## config.mk

```make
export PLATFORM = ihp-sg13g2
export DESIGN_NAME = butterfly_unit_cfg
export DESIGN_NICKNAME = d
export VERILOG_FILES = /design/src/rtl/butterfly_unit_cfg.sv
export SDC_FILE = /design/constraint.sdc
export NUM_CORES = 1
export LEC_CHECK = 0
export ABC_CLOCK_PERIOD_IN_PS = 23200
export BUFFER_PORTS_ARGS = -buffer_cell sg13g2_buf_2
export CAP_MARGIN = 40
export CORE_ASPECT_RATIO = 0.6
export CORE_MARGIN = 25
export CORE_UTILIZATION = 50
export CTS_CLUSTER_DIAMETER = 150
export CTS_CLUSTER_SIZE = 5
export DETAILED_ROUTE_END_ITERATION = 8
export GPL_TIMING_DRIVEN = 0
export PLACE_DENSITY = 0.66
export SYNTH_ARGS = -nofsm -noshare
export SYNTH_HDL_FRONTEND = slang
export SYNTH_SLANG_ARGS = --single-unit
```

## constraint.sdc

```tcl
create_clock -name clk -period 23.2 [get_ports clk]
set_input_delay 4.64 -clock clk [delete_from_list [all_inputs] [get_ports clk]]
set_output_delay 4.64 -clock clk [all_outputs]
set_load 0.005 [all_outputs]
```

## src/rtl/butterfly_unit_cfg.sv

```systemverilog
// Configurable NTT/INTT butterfly over Z_q.
// Pipeline: stage 1 (GS add/sub or CT operand align), MUL_STAGES of
// modular multiply + reduce, then a final stage (CT add/sub or GS halve)
// feeding the output registers. Fixed latency MUL_STAGES + 2.
//
// Handshake: a beat moves on a clock edge only when valid && ready are
// both high on that edge. in_ready = !(out_valid && !out_ready). When
// in_ready is low the whole pipeline freezes, so the output beat and
// every stage hold their contents until the consumer takes the output.
module butterfly_unit_cfg #(
  parameter int DATA_WIDTH = 12,
  parameter int MODULUS    = 3329,
  parameter int MUL_STAGES = 3
) (
  input  logic                              clk,
  input  logic                              rst_n,
  input  logic                              in_valid,
  output logic                              in_ready,
  input  logic                              mode,
  input  logic                              halve,
  input  logic [DATA_WIDTH-1:0]             a_in,
  input  logic [DATA_WIDTH-1:0]             b_in,
  input  logic [DATA_WIDTH-1:0]             twiddle,
  input  logic                              clear_err,
  output logic                              out_valid,
  input  logic                              out_ready,
  output logic [DATA_WIDTH-1:0]             a_out,
  output logic [DATA_WIDTH-1:0]             b_out,
  output logic [$clog2(MUL_STAGES+3)-1:0]   in_flight,
  output logic                              range_err
);

  localparam int W    = DATA_WIDTH;
  localparam int PW   = 2 * DATA_WIDTH;
  localparam int CW   = $clog2(MUL_STAGES + 3);
  localparam int LAST = MUL_STAGES - 1;

  localparam logic [W-1:0]  Q  = W'(MODULUS);
  localparam logic [W:0]    Q1 = (W + 1)'(MODULUS);
  localparam logic [PW-1:0] QP = PW'(MODULUS);

  // (x + y) mod q for x, y in [0, q-1]
  function automatic logic [W-1:0] mod_add(input logic [W-1:0] x, input logic [W-1:0] y);
    logic [W:0] s;
    s = {1'b0, x} + {1'b0, y};
    if (s >= Q1) s = s - Q1;
    return s[W-1:0];
  endfunction

  // (x - y) mod q for x, y in [0, q-1]
  function automatic logic [W-1:0] mod_sub(input logic [W-1:0] x, input logic [W-1:0] y);
    logic [W:0] d;
    if (x >= y) d = {1'b0, x} - {1'b0, y};
    else        d = {1'b0, x} + Q1 - {1'b0, y};
    return d[W-1:0];
  endfunction

  // x * 2^-1 mod q: odd values borrow one q to become even first
  function automatic logic [W-1:0] mod_half(input logic [W-1:0] x);
    logic [W:0] h;
    h = x[0] ? ({1'b0, x} + Q1) : {1'b0, x};
    h = h >> 1;
    return h[W-1:0];
  endfunction

  logic in_fire, out_fire, adv, err_set;

  // Stage 1 registers
  logic         s1_valid, s1_mode, s1_halve;
  logic [W-1:0] s1_x, s1_y, s1_w;
  logic [W-1:0] s1_x_d, s1_y_d;

  // Multiplier stages
  logic [MUL_STAGES-1:0] m_valid, m_mode, m_halve;
  logic [W-1:0]          m_x   [MUL_STAGES];
  logic [PW-1:0]         m_p   [MUL_STAGES];
  logic [PW-1:0]         m_p_d [MUL_STAGES];

  // Final stage
  logic [W-1:0] f_x, f_r, f_a, f_b;

  // Global stall and handshake decode
  always_comb begin
    in_ready = !(out_valid && !out_ready);
    adv      = in_ready;
    in_fire  = in_valid && in_ready;
    out_fire = out_valid && out_ready;
    err_set  = in_fire && ((a_in >= Q) || (b_in >= Q) || (twiddle >= Q));
  end

  // Stage 1 datapath: GS forms sum/difference, CT passes operands through
  always_comb begin
    s1_x_d = a_in;
    s1_y_d = b_in;
    if (mode) begin
      s1_x_d = mod_add(a_in, b_in);
      s1_y_d = mod_sub(a_in, b_in);
    end
  end

  // Stage 1 register
  always_ff @(posedge clk or negedge rst_n) begin
    if (!rst_n) begin
      s1_valid <= 1'b0;
      s1_mode  <= 1'b0;
      s1_halve <= 1'b0;
      s1_x     <= '0;
      s1_y     <= '0;
      s1_w     <= '0;
    end else if (adv) begin
      s1_valid <= in_fire;
      s1_mode  <= mode;
      s1_halve <= halve;
      s1_x     <= s1_x_d;
      s1_y     <= s1_y_d;
      s1_w     <= twiddle;
    end
  end

  // Multiplier datapath: full-width product, reduced entering the last stage
  always_comb begin
    for (int i = 0; i < MUL_STAGES; i++) m_p_d[i] = '0;
    m_p_d[0] = {{W{1'b0}}, s1_y} * {{W{1'b0}}, s1_w};
    for (int i = 1; i < MUL_STAGES; i++) m_p_d[i] = m_p[i-1];
    m_p_d[LAST] = m_p_d[LAST] % QP;
  end

  // Multiplier stage registers with per-beat mode/halve sideband
  always_ff @(posedge clk or negedge rst_n) begin
    if (!rst_n) begin
      m_valid <= '0;
      m_mode  <= '0;
      m_halve <= '0;
      for (int i = 0; i < MUL_STAGES; i++) begin
        m_x[i] <= '0;
        m_p[i] <= '0;
      end
    end else if (adv) begin
      m_valid[0] <= s1_valid;
      m_mode[0]  <= s1_mode;
      m_halve[0] <= s1_halve;
      m_x[0]     <= s1_x;
      for (int i = 1; i < MUL_STAGES; i++) begin
        m_valid[i] <= m_valid[i-1];
        m_mode[i]  <= m_mode[i-1];
        m_halve[i] <= m_halve[i-1];
        m_x[i]     <= m_x[i-1];
      end
      for (int i = 0; i < MUL_STAGES; i++) m_p[i] <= m_p_d[i];
    end
  end

  // Final stage: CT add/sub around the product, or GS optional halving
  always_comb begin
    f_x = m_x[LAST];
    f_r = m_p[LAST][W-1:0];
    f_a = f_x;
    f_b = f_r;
    if (!m_mode[LAST]) begin
      f_a = mod_add(f_x, f_r);
      f_b = mod_sub(f_x, f_r);
    end else if (m_halve[LAST]) begin
      f_a = mod_half(f_x);
      f_b = mod_half(f_r);
    end
  end

  // Output registers, frozen while the consumer back-pressures
  always_ff @(posedge clk or negedge rst_n) begin
    if (!rst_n) begin
      out_valid <= 1'b0;
      a_out     <= '0;
      b_out     <= '0;
    end else if (adv) begin
      out_valid <= m_valid[LAST];
      if (m_valid[LAST]) begin
        a_out <= f_a;
        b_out <= f_b;
      end
    end
  end

  // Occupancy counter: accepted beats not yet delivered
  always_ff @(posedge clk or negedge rst_n) begin
    if (!rst_n) begin
      in_flight <= '0;
    end else begin
      case ({in_fire, out_fire})
        2'b10:   in_flight <= in_flight + CW'(1);
        2'b01:   in_flight <= in_flight - CW'(1);
        default: in_flight <= in_flight;
      endcase
    end
  end

  // Sticky range error; a new error wins over a simultaneous clear
  always_ff @(posedge clk or negedge rst_n) begin
    if (!rst_n)         range_err <= 1'b0;
    else if (err_set)   range_err <= 1'b1;
    else if (clear_err) range_err <= 1'b0;
  end

endmodule

```

==> qor.csv, run 1 <==
stage;metric;value;unit
run_status;status;finished with violations;
run_status;failed_checks;max-fanout violations;
global_routing;grt_pass1_wl;164000;um
timing;period_share;46.6;%
setup_path;crit_top_cell;buf_1;
setup_path;cpMaxStageDelayCell;xor2_1;
die;dieArea;118000;sq um
synthesis;syn-num-nets;3678;
synthesis;yosysUniqueCellTypes;41;
timing;tightest_slew;0.485;ns
drt;drc;0;
layout;syn_to_final_growth;9.56;%
die;ios;73;
die;start_util;50.8;%
synthesis;synth.avg_cell_area;11.7;sq um
timing;slew_headroom;80.7;%
clock_network;h-tree-depth;5;
clock_network;cts_sinks;173;
timing;hold_viol_final;0;
drt;wl_per_cell;27.2;um
global_routing;gr-total-overflow;0;
layout;drive_gt1_share;7.07;%
setup_path;crit_arrival;10.92;ns
timing;layout_min_cycle_time;10.80;ns
setup_path;cp-start-kind;flip-flop;
clock_network;cts_buffers;49;
setup_path;rr_startpoint;m_p[38];
clock_network;clock_path_buffers;3;
timing;fin_skew;0.0113;ns
layout;multi_input_area;29600;sq um
drt;ant_nets;0;
drt;drt-initial-drc-count;1330;
global_routing;grt_pass1_vias;25500;
synthesis;yosys.area.top_type_share;19.9;%
synthesis;ys_top_cells_by_count;nand2_1 (524), o21ai_1 (374), nor2_1 (319);
synthesis;synth-seq-cells;173;
layout;fillers;5004;
run;max_cap_violations;0;
min_path;min-delay-path-class;flip-flop to flip-flop;
setup_path;endpoint;f_r[4];
placement;place_congestion;0.493;
layout;num_antenna_cells;0;
setup_path;ff2ff_setup_slack;12.40;ns
clock_network;cts_root_buffer;buf_16;
timing;tns;0;ns
setup_path;path_class;flip-flop to flip-flop;
clock_network;clk_pin_slew;0.02;ns
drt;first_pass_iters;5;
timing;finalMaxSlewViolations;0;
timing;finalSetupViolCount;0;
placement;hpwl;88700;um
synthesis;yosysWarnings;1;
synthesis;ys.flop_type;dfrbpq_1;
die;core_area;83900;sq um
drt;vias;25000;
global_routing;grt_antenna_before_repair;0;
synthesis;ys_seq_area_share;19.9;%
setup_path;cp_max_fo;8;
layout;seqCellArea;8480;sq um
timing;drv_fanout;1;
die;rows;59;
timing;rsz0062_at_grt;false;
synthesis;yosysTopAreaCell;dfrbpq_1;
setup_path;required;23.32;ns
placement;numPortBuffers;48;
timing;timing.fmax;92.6;MHz
die;die_width;427;um
setup_path;r2r_cells;76;
clock_network;clock_latency;0.30;ns
setup_path;critPathCaptureType;flip-flop;
drt;wl;107000;um
setup_path;max_stage_delay;0.37;ns
setup_path;r2r-end;f_r[4];
die;fp.dieH;276;um
drt;vias_per_cell;6.35;
synthesis;synth_area;42700;sq um
layout;nets;3963;
synthesis;synth_cells;3635;
clock_network;cts_tree;done;
synthesis;synth.most_common_cell;nand2_1;
clock_network;cts_resized;0;
min_path;min_path_cells;2;
die;nWellTaps;0;
global_routing;grt_max_degree;17;
clock_network;cts_hold_buffers;0;
setup_path;startpoint;m_p[38];
synthesis;synth_area_leaders;dfrbpq_1 (20%), xnor2_1 (9.5%), nand2_1 (8.9%);
global_routing;grt.total_usage;11.4;%
clock_network;post_cts.repair.setup_buffers;0;
[layer usage]
metal | global-route usage (%) | vias to the layer above | wire length [um]
Metal5 | 0.123 | - | 539
Metal4 | 0.0106 | 34 | 2530
Metal3 | 24.0 | 545 | 60400
Metal2 | 21.0 | 11500 | 43300
Metal1 | - | 12900 | -
[area by class of cell]
| type | count | area share (%) |
|---|---|---|
| plain buffers | 440 | 8.46 |
| repair buffers | 234 | 3.82 |
| flip-flops and latches | 173 | 18.1 |
| multi-input cells | 2910 | 63.4 |
| clock buffers | 49 | 4.75 |
| inverters | 112 | 1.31 |
| clock inverters | 13 | 0.151 |
[logic make-up (layout without fill, tap and decap cells)]
logic type	after synthesis	in the layout	synth area share [%]
buf+inv	552	848	10.7
xor+xnor	382	382	13.0
flops	173	173	19.9
compound gates	888	888	21.1
simple gates	1524	1524	30.4
mux	116	116	4.94
[metrics by stage]
stage	cell area [sq um]	setup WS, ns	hold WS, ns	instances	utilization, %
finish	46800	12.40	0.280	3931	55.7
global route	46800	11.71	0.287	3931	55.7
CTS	46800	12.53	0.257	3931	55.7
detailed placement	44500	12.56	0.275	3869	53.0
global placement	43100	12.94	0.268	3683	51.4
floorplan	42700	13.44	0.262	3635	-
[state kept, by name, indices dropped and copies added, names as in the netlist]
| name | count |
|---|---|
| range_err | 1 |
| a_out | 12 |
| s1_x | 12 |
| m_valid | 3 |
| b_out | 12 |
| f_r | 12 |
| s1_valid | 1 |
| m_mode | 3 |
| s1_y | 12 |
| in_flight | 3 |
| f_x | 12 |
| m_halve | 3 |
| s1_mode | 1 |
| m_p | 48 |
| s1_halve | 1 |
| out_valid | 1 |
| m_x | 24 |
| s1_w | 12 |
[critical path: cells and delay by family (launching register included)]
family          cells  cell delay [ns]
xor+xnor            1             0.37
flops               1             0.18
mux                 2             0.37
compound gates     20             2.88
buf+inv            35             4.37
simple gates       18             2.48
[worst min path at each step]
stage	start	endpoint
global route	m_x[16]	f_x[4]
detailed placement	b_out[0]	b_out[0]
global placement	m_p[52]	m_p[28]
finish	m_p[56]	m_p[32]
floorplan	s1_x[7]	s1_x[7]
CTS	m_p[51]	m_p[27]
[placed cells by master, fill, tap and decap left out, drive strengths merged, types with 70 or more instances in the layout]
master / instances
a21o: 80
a21oi: 292
a221oi: 83
and2: 111
buf: 723
dfrbpq: 173
inv: 125
mux2: 116
nand2: 529
nand2b: 79
nand3: 80
nor2: 323
nor3: 91
o21ai: 374
or2: 70
xnor2: 279
xor2: 103
Power of run 1 is left out: the tool's default activity adds up to more than one toggle a clock period on the data nets, which glitch-free logic cannot reach.
==> run 2, diff against run 1 <==
Settings changed: ABC_CLOCK_PERIOD_IN_PS 23200 to 10800.
Clock period 23.2 ns to 10.8 ns, I/O delays scaled along.
==> run 2 against run 1 <==
The flow still finishes with violations (max-fanout violations). Core utilization increased by 0.21 points. Highest routed layer unchanged. Clock skew increased by 0.0013 ns. Register-to-register slack got worse by 12 ns. Count of clock-buffer cells in the layout unchanged. Flip-flop and latch count unchanged. Critical path depth unchanged.
==> qor.csv, run 2 (synthesis results as in run 1) <==
stage;metric;value;unit;change
setup_path;r2r-end;f_r[7];;was f_r[4]
placement;hpwl;88700;um;unchanged
die;fp.dieH;276;um;unchanged
layout;largest_reg_flops;48;;unchanged
layout;seqCellArea;8480;sq um;unchanged
setup_path;cpMaxStageDelayCell;or4_1;;was xor2_1
layout;fillers;4996;;was 5004
placement;place_congestion;0.493;;unchanged
layout;nets;3980;;was 3963
layout;multi_input_area;29700;sq um;was 29600 sq um
drt;vias_per_cell;6.32;;was 6.35
clock_network;cts_root_buffer;buf_16;;unchanged
die;die_width;427;um;unchanged
drt;drt-initial-drc-count;1354;;was 1330
timing;postLayoutSetupSlackWorst;0.592;ns;was 12.40 ns
setup_path;ff2ff_setup_slack;0.59;ns;was 12.40 ns
min_path;holdPathEnd;a_out[11];;was m_p[32]
setup_path;cp-start-kind;flip-flop;;unchanged
timing;tightest_slew;0.478;ns;was 0.485 ns
die;rows;59;;unchanged
layout;syn_to_final_growth;9.97;%;was 9.56%
setup_path;r2r_cells;76;;unchanged
run;max_cap_violations;0;;unchanged
drt;first_pass_iters;4;;was 5
layout;final_common_cell;nand2_1;;unchanged
layout;final_cell_mix;nand2_1 (523), buf_1 (497), o21ai_1 (374), nor2_1 (319), xnor2_1 (279);;was nand2_1 (524), buf_1 (491), o21ai_1 (374), nor2_1 (319), xnor2_1 (279)
timing;finalSetupViolCount;0;;unchanged
timing;hold_viol_final;0;;unchanged
global_routing;grt_max_degree;17;;unchanged
setup_path;required;10.94;ns;was 23.32 ns
setup_path;path_class;flip-flop to flip-flop;;unchanged
layout;drive_gt1_share;7.45;%;was 7.07%
timing;slew_headroom;80.9;%;was 80.7%
die;start_util;50.8;%;unchanged
layout;num_antenna_cells;0;;unchanged
timing;finalMaxSlewViolations;0;;unchanged
run_status;status;finished with violations;;unchanged
clock_network;clock_latency;0.30;ns;about the same
setup_path;crit_arrival;10.35;ns;was 10.92 ns
clock_network;cts_buffers;49;;unchanged
setup_path;crit_top_cell;buf_2;;was buf_1
timing;rsz0062_at_grt;false;;unchanged
setup_path;cp_max_fo;8;;unchanged
die;core_area;83900;sq um;unchanged
global_routing;grt_pass1_vias;25500;;unchanged
drt;wl;107000;um;about the same
layout;top_regs;m_p (48), m_x (24);;unchanged
timing;timing.fmax;98.0;MHz;was 92.6 MHz
min_path;min-delay-start;a_out[11];;was m_p[56]
die;nWellTaps;0;;unchanged
setup_path;max_stage_delay;0.22;ns;was 0.37 ns
timing;period_share;94.5;%;was 46.6%
clock_network;cts_tree;done;;unchanged
timing;fin_skew;0.0127;ns;was 0.0113 ns
run_status;failed_checks;max-fanout violations;;unchanged
drt;drt-metal2-wl;43300;um;about the same
setup_path;rr_startpoint;m_p[38];;unchanged
drt;ant_nets;0;;unchanged
global_routing;grt.total_usage;11.4;%;unchanged
timing;tns;0;ns;unchanged
global_routing;grt_antenna_before_repair;0;;unchanged
layout;regMostFlops;m_p;;unchanged
drt;dr_wl_metal4;2500;um;was 2530 um
timing;layout_min_cycle_time;10.21;ns;was 10.80 ns
drt;vias;24900;;was 25000
min_path;min_path_cells;2;;unchanged
placement;dpl_worst_slack;0.270;ns;was 12.56 ns
placement;numPortBuffers;48;;unchanged
global_routing;gr-total-overflow;0;;unchanged
clock_network;cts_sinks;173;;unchanged
die;ios;73;;unchanged
clock_network;cts_hold_buffers;0;;unchanged
setup_path;critPathCaptureType;flip-flop;;unchanged
clock_network;clk_pin_slew;0.02;ns;about the same
timing;drv_fanout;1;;unchanged
die;dieArea;118000;sq um;unchanged
drt;drc;0;;unchanged
clock_network;h-tree-depth;5;;unchanged
drt;wl_metal3;60500;um;was 60400 um
drt;wl_per_cell;27.1;um;was 27.2 um
global_routing;grt_pass1_wl;164000;um;unchanged
min_path;min-delay-path-class;flip-flop to flip-flop;;unchanged
clock_network;clock_path_buffers;3;;unchanged
[run 2: cell type report]
class,count,share of cell area (%)
multi-input cells,2910,63.2
flip-flops and latches,173,18.1
plain buffers,440,8.44
clock buffers,49,4.74
repair buffers,251,4.10
inverters,112,1.31
clock inverters,13,0.151
[run 2: worst max-delay path by stage]
stage / startpoint / end / slack [ns] / cells after the start
after global routing: m_p[38] / f_r[4] / 0.04 / 77
after detailed placement: m_p[38] / f_r[4] / 0.27 / 75
final: m_p[38] / f_r[7] / 0.59 / 76
after floorplan: m_p[36] / f_r[6] / 2.80 / 68
after global placement: m_p[36] / f_r[4] / 1.39 / 66
after CTS: m_p[38] / f_r[4] / 0.19 / 75
[run 2: through the flow]
stage	hold WS, ns	cell area [sq um]	std cells	util (%)
after detailed placement	0.275	44500	3869	53.0
after global routing	0.287	46900	3948	55.9
final	0.281	46900	3948	55.9
after CTS	0.257	46800	3931	55.7
after floorplan	0.262	42700	3635	-
after global placement	0.268	43100	3683	51.4
[run 2: worst max-delay path: cells and delay by family (launching register included)]
family / cells / cell delay (ns)
multiplexers: 2 / 0.34
AND/OR/NAND/NOR: 17 / 2.24
buffers and inverters: 36 / 4.21
AO/OA/AOI/OAI: 21 / 3.08
flip-flops: 1 / 0.18
[run 2: repair_timing]
item	4_1_cts	5_1_grt
gates resized for setup	0	15
setup endpoints to repair	0	12
setup buffers	0	17
[run 2: per-layer routing]
| metal | vias to the layer above | track usage (%) | part of all wire, % |
|---|---|---|---|
| Metal4 | 44 | 0.0106 | 2.3 |
| Metal3 | 494 | 24.0 | 57 |
| Metal1 | 12900 | - | - |
| Metal5 | - | 0.123 | 0.48 |
| Metal2 | 11500 | 21.0 | 41 |
Power of run 2 is left out for the same reason.
==> run 3, diff against run 2 <==
Settings changed: BUFFER_PORTS_ARGS -buffer_cell sg13g2_buf_2 to default, DONT_BUFFER_PORTS from default to 1, PLACE_DENSITY 0.66 to 0.65.
==> run 3 against run 2 <==
The flow still finishes with violations (max-fanout violations). Sequential share of layout area grew 0.29 points. Final area shrank 1.6%. Critical path depth grew 1. Hold slack gained 0.0013 ns. Cell count shrank 2.2%. Count of clock-buffer cells in the layout is the same. Via count grew 1.0%. Routed wire length grew 0.46%. Clock skew shrank 0.00069 ns. Critical endpoint is now f_r[5]. Highest routed layer unchanged.
==> qor.csv, run 3 (synthesis results as in run 1) <==
stage;metric;value;unit;change
placement;dpl_worst_slack;0.541;ns;was 0.270 ns
layout;regMostFlops;m_p;;unchanged
die;dieArea;118000;sq um;unchanged
global_routing;grt_antenna_before_repair;1;;was 0
timing;slew_headroom;79.6;%;was 80.9%
drt;ant_nets;0;;unchanged
layout;top_regs;m_p (48), m_x (24);;unchanged
layout;nets;3894;;was 3980
die;nWellTaps;0;;unchanged
layout;num_antenna_cells;0;;unchanged
timing;tns;0;ns;unchanged
setup_path;critPathCaptureType;flip-flop;;unchanged
clock_network;clock_latency;0.30;ns;about the same
die;ios;73;;unchanged
clock_network;h-tree-depth;5;;unchanged
clock_network;cts_hold_buffers;0;;unchanged
global_routing;gr-total-overflow;0;;unchanged
setup_path;cp-start-kind;flip-flop;;unchanged
setup_path;max_stage_delay;0.24;ns;was 0.22 ns
drt;first_pass_iters;5;;was 4
clock_network;clock_path_buffers;3;;unchanged
drt;drc;0;;unchanged
layout;largest_reg_flops;48;;unchanged
setup_path;path_class;flip-flop to flip-flop;;unchanged
timing;hold_viol_final;0;;unchanged
setup_path;cpMaxStageDelayCell;a221oi_1;;was or4_1
placement;place_congestion;0.504;;was 0.493
layout;final_cell_mix;nand2_1 (523), buf_1 (462), o21ai_1 (374), nor2_1 (319), xnor2_1 (279);;was nand2_1 (523), buf_1 (497), o21ai_1 (374), nor2_1 (319), xnor2_1 (279)
drt;wl_per_cell;27.8;um;was 27.1 um
setup_path;crit_arrival;10.27;ns;was 10.35 ns
layout;drive_gt1_share;6.24;%;was 7.45%
drt;drt-initial-drc-count;1595;;was 1354
setup_path;cp_max_fo;8;;unchanged
drt;highest_layer;Metal5;;unchanged
timing;finalSetupViolCount;0;;unchanged
drt;wl;107000;um;about the same
placement;hpwl;88200;um;was 88700 um
timing;tightest_slew;0.511;ns;was 0.478 ns
timing;layout_min_cycle_time;10.11;ns;was 10.21 ns
timing;finalMaxSlewViolations;0;;unchanged
drt;drt-metal2-wl;46200;um;was 43300 um
drt;wl_metal3;56000;um;was 60500 um
run;max_cap_violations;0;;unchanged
layout;syn_to_final_growth;8.25;%;was 9.97%
run_status;status;finished with violations;;unchanged
clock_network;cts_buffers;49;;unchanged
placement;numPortBuffers;0;;was 48
drt;vias_per_cell;6.53;;was 6.32
global_routing;grt_max_degree;174;;was 17
global_routing;grt_pass1_wl;166000;um;was 164000 um
clock_network;cts_tree;done;;unchanged
clock_network;cts_sinks;173;;unchanged
clock_network;cts_root_buffer;buf_16;;unchanged
drt;dr_wl_metal4;3630;um;was 2500 um
layout;utilization;55.0;%;was 55.9%
die;rows;59;;unchanged
timing;postLayoutSetupSlackWorst;0.695;ns;was 0.592 ns
global_routing;grt_pass1_vias;25200;;was 25500
die;core_area;83900;sq um;unchanged
die;start_util;50.8;%;unchanged
run_status;failed_checks;max-fanout violations;;unchanged
timing;period_share;93.6;%;was 94.5%
clock_network;clk_pin_slew;0.02;ns;about the same
die;die_width;427;um;unchanged
min_path;min-delay-path-class;flip-flop to flip-flop;;unchanged
die;fp.dieH;276;um;unchanged
timing;timing.fmax;99.0;MHz;was 98.0 MHz
layout;final_common_cell;nand2_1;;unchanged
setup_path;required;10.97;ns;was 10.94 ns
drt;vias;25200;;was 24900
setup_path;crit_top_cell;buf_2;;unchanged
global_routing;grt.total_usage;11.5;%;was 11.4%
timing;fin_skew;0.0120;ns;was 0.0127 ns
timing;drv_fanout;1;;unchanged
==> run 3: repair_timing <==
item / 4_1_cts / 5_1_grt
resized for setup: 0 / 10
setup buffers: 0 / 8
endpoints found under the hold margin: 0 / 0
endpoints found under the setup margin: 0 / 11
==> run 3: critical path, delay by kind of cell, from the launching register on <==
kind / cells / cell delay [ns]
AOI/OAI and AO/OA: 22 / 2.83
buffers and inverters: 36 / 4.28
and+or+nand+nor: 14 / 1.81
DFF: 1 / 0.19
xor gates and xnor gates: 1 / 0.14
muxes: 4 / 0.73
==> run 3: cell type report <==
type                    count  area [sq um]
fillers                  4881         37700
multi-input cells        2910         29600
flip-flops and latches    173          8480
plain buffers             440          3960
clock buffers              49          2220
repair buffers            165          1210
inverters                 112           613
clock inverters            13          70.8
==> run 3: final timing paths <==
kind	from	depth (start not counted)	to	slack, ns
setup / recovery	m_p[38]	77	f_r[5]	0.69
hold / removal	m_p[57]	2	m_p[33]	0.28
setup reg to reg	m_p[38]	77	f_r[5]	0.69
hold reg to reg	m_p[57]	2	m_p[33]	0.28
max in group asynchronous	rst_n	0	f_x[5]	8.52
min in group asynchronous	rst_n	0	s1_w[10]	2.04
==> run 3: metrics by stage <==
step | hold WS [ns] | cells | area, sq um
6_report | 0.282 | 3862 | 46200
5_1_grt | 0.283 | 3862 | 46200
4_1_cts | 0.277 | 3853 | 46100
3_5_place_dp | 0.271 | 3791 | 43800
3_3_place_gp | 0.271 | 3635 | 42700
2_1_floorplan | 0.262 | 3635 | 42700
==> run 3: layer usage <==
| metal | global-route usage [%] | vias up |
|---|---|---|
| Metal1 | - | 12800 |
| Metal2 | 23.2 | 11600 |
| Metal4 | 0.0887 | 67 |
| Metal3 | 22.2 | 818 |
| Metal5 | 0.460 | - |
Power of run 3 is left out for the same reason.
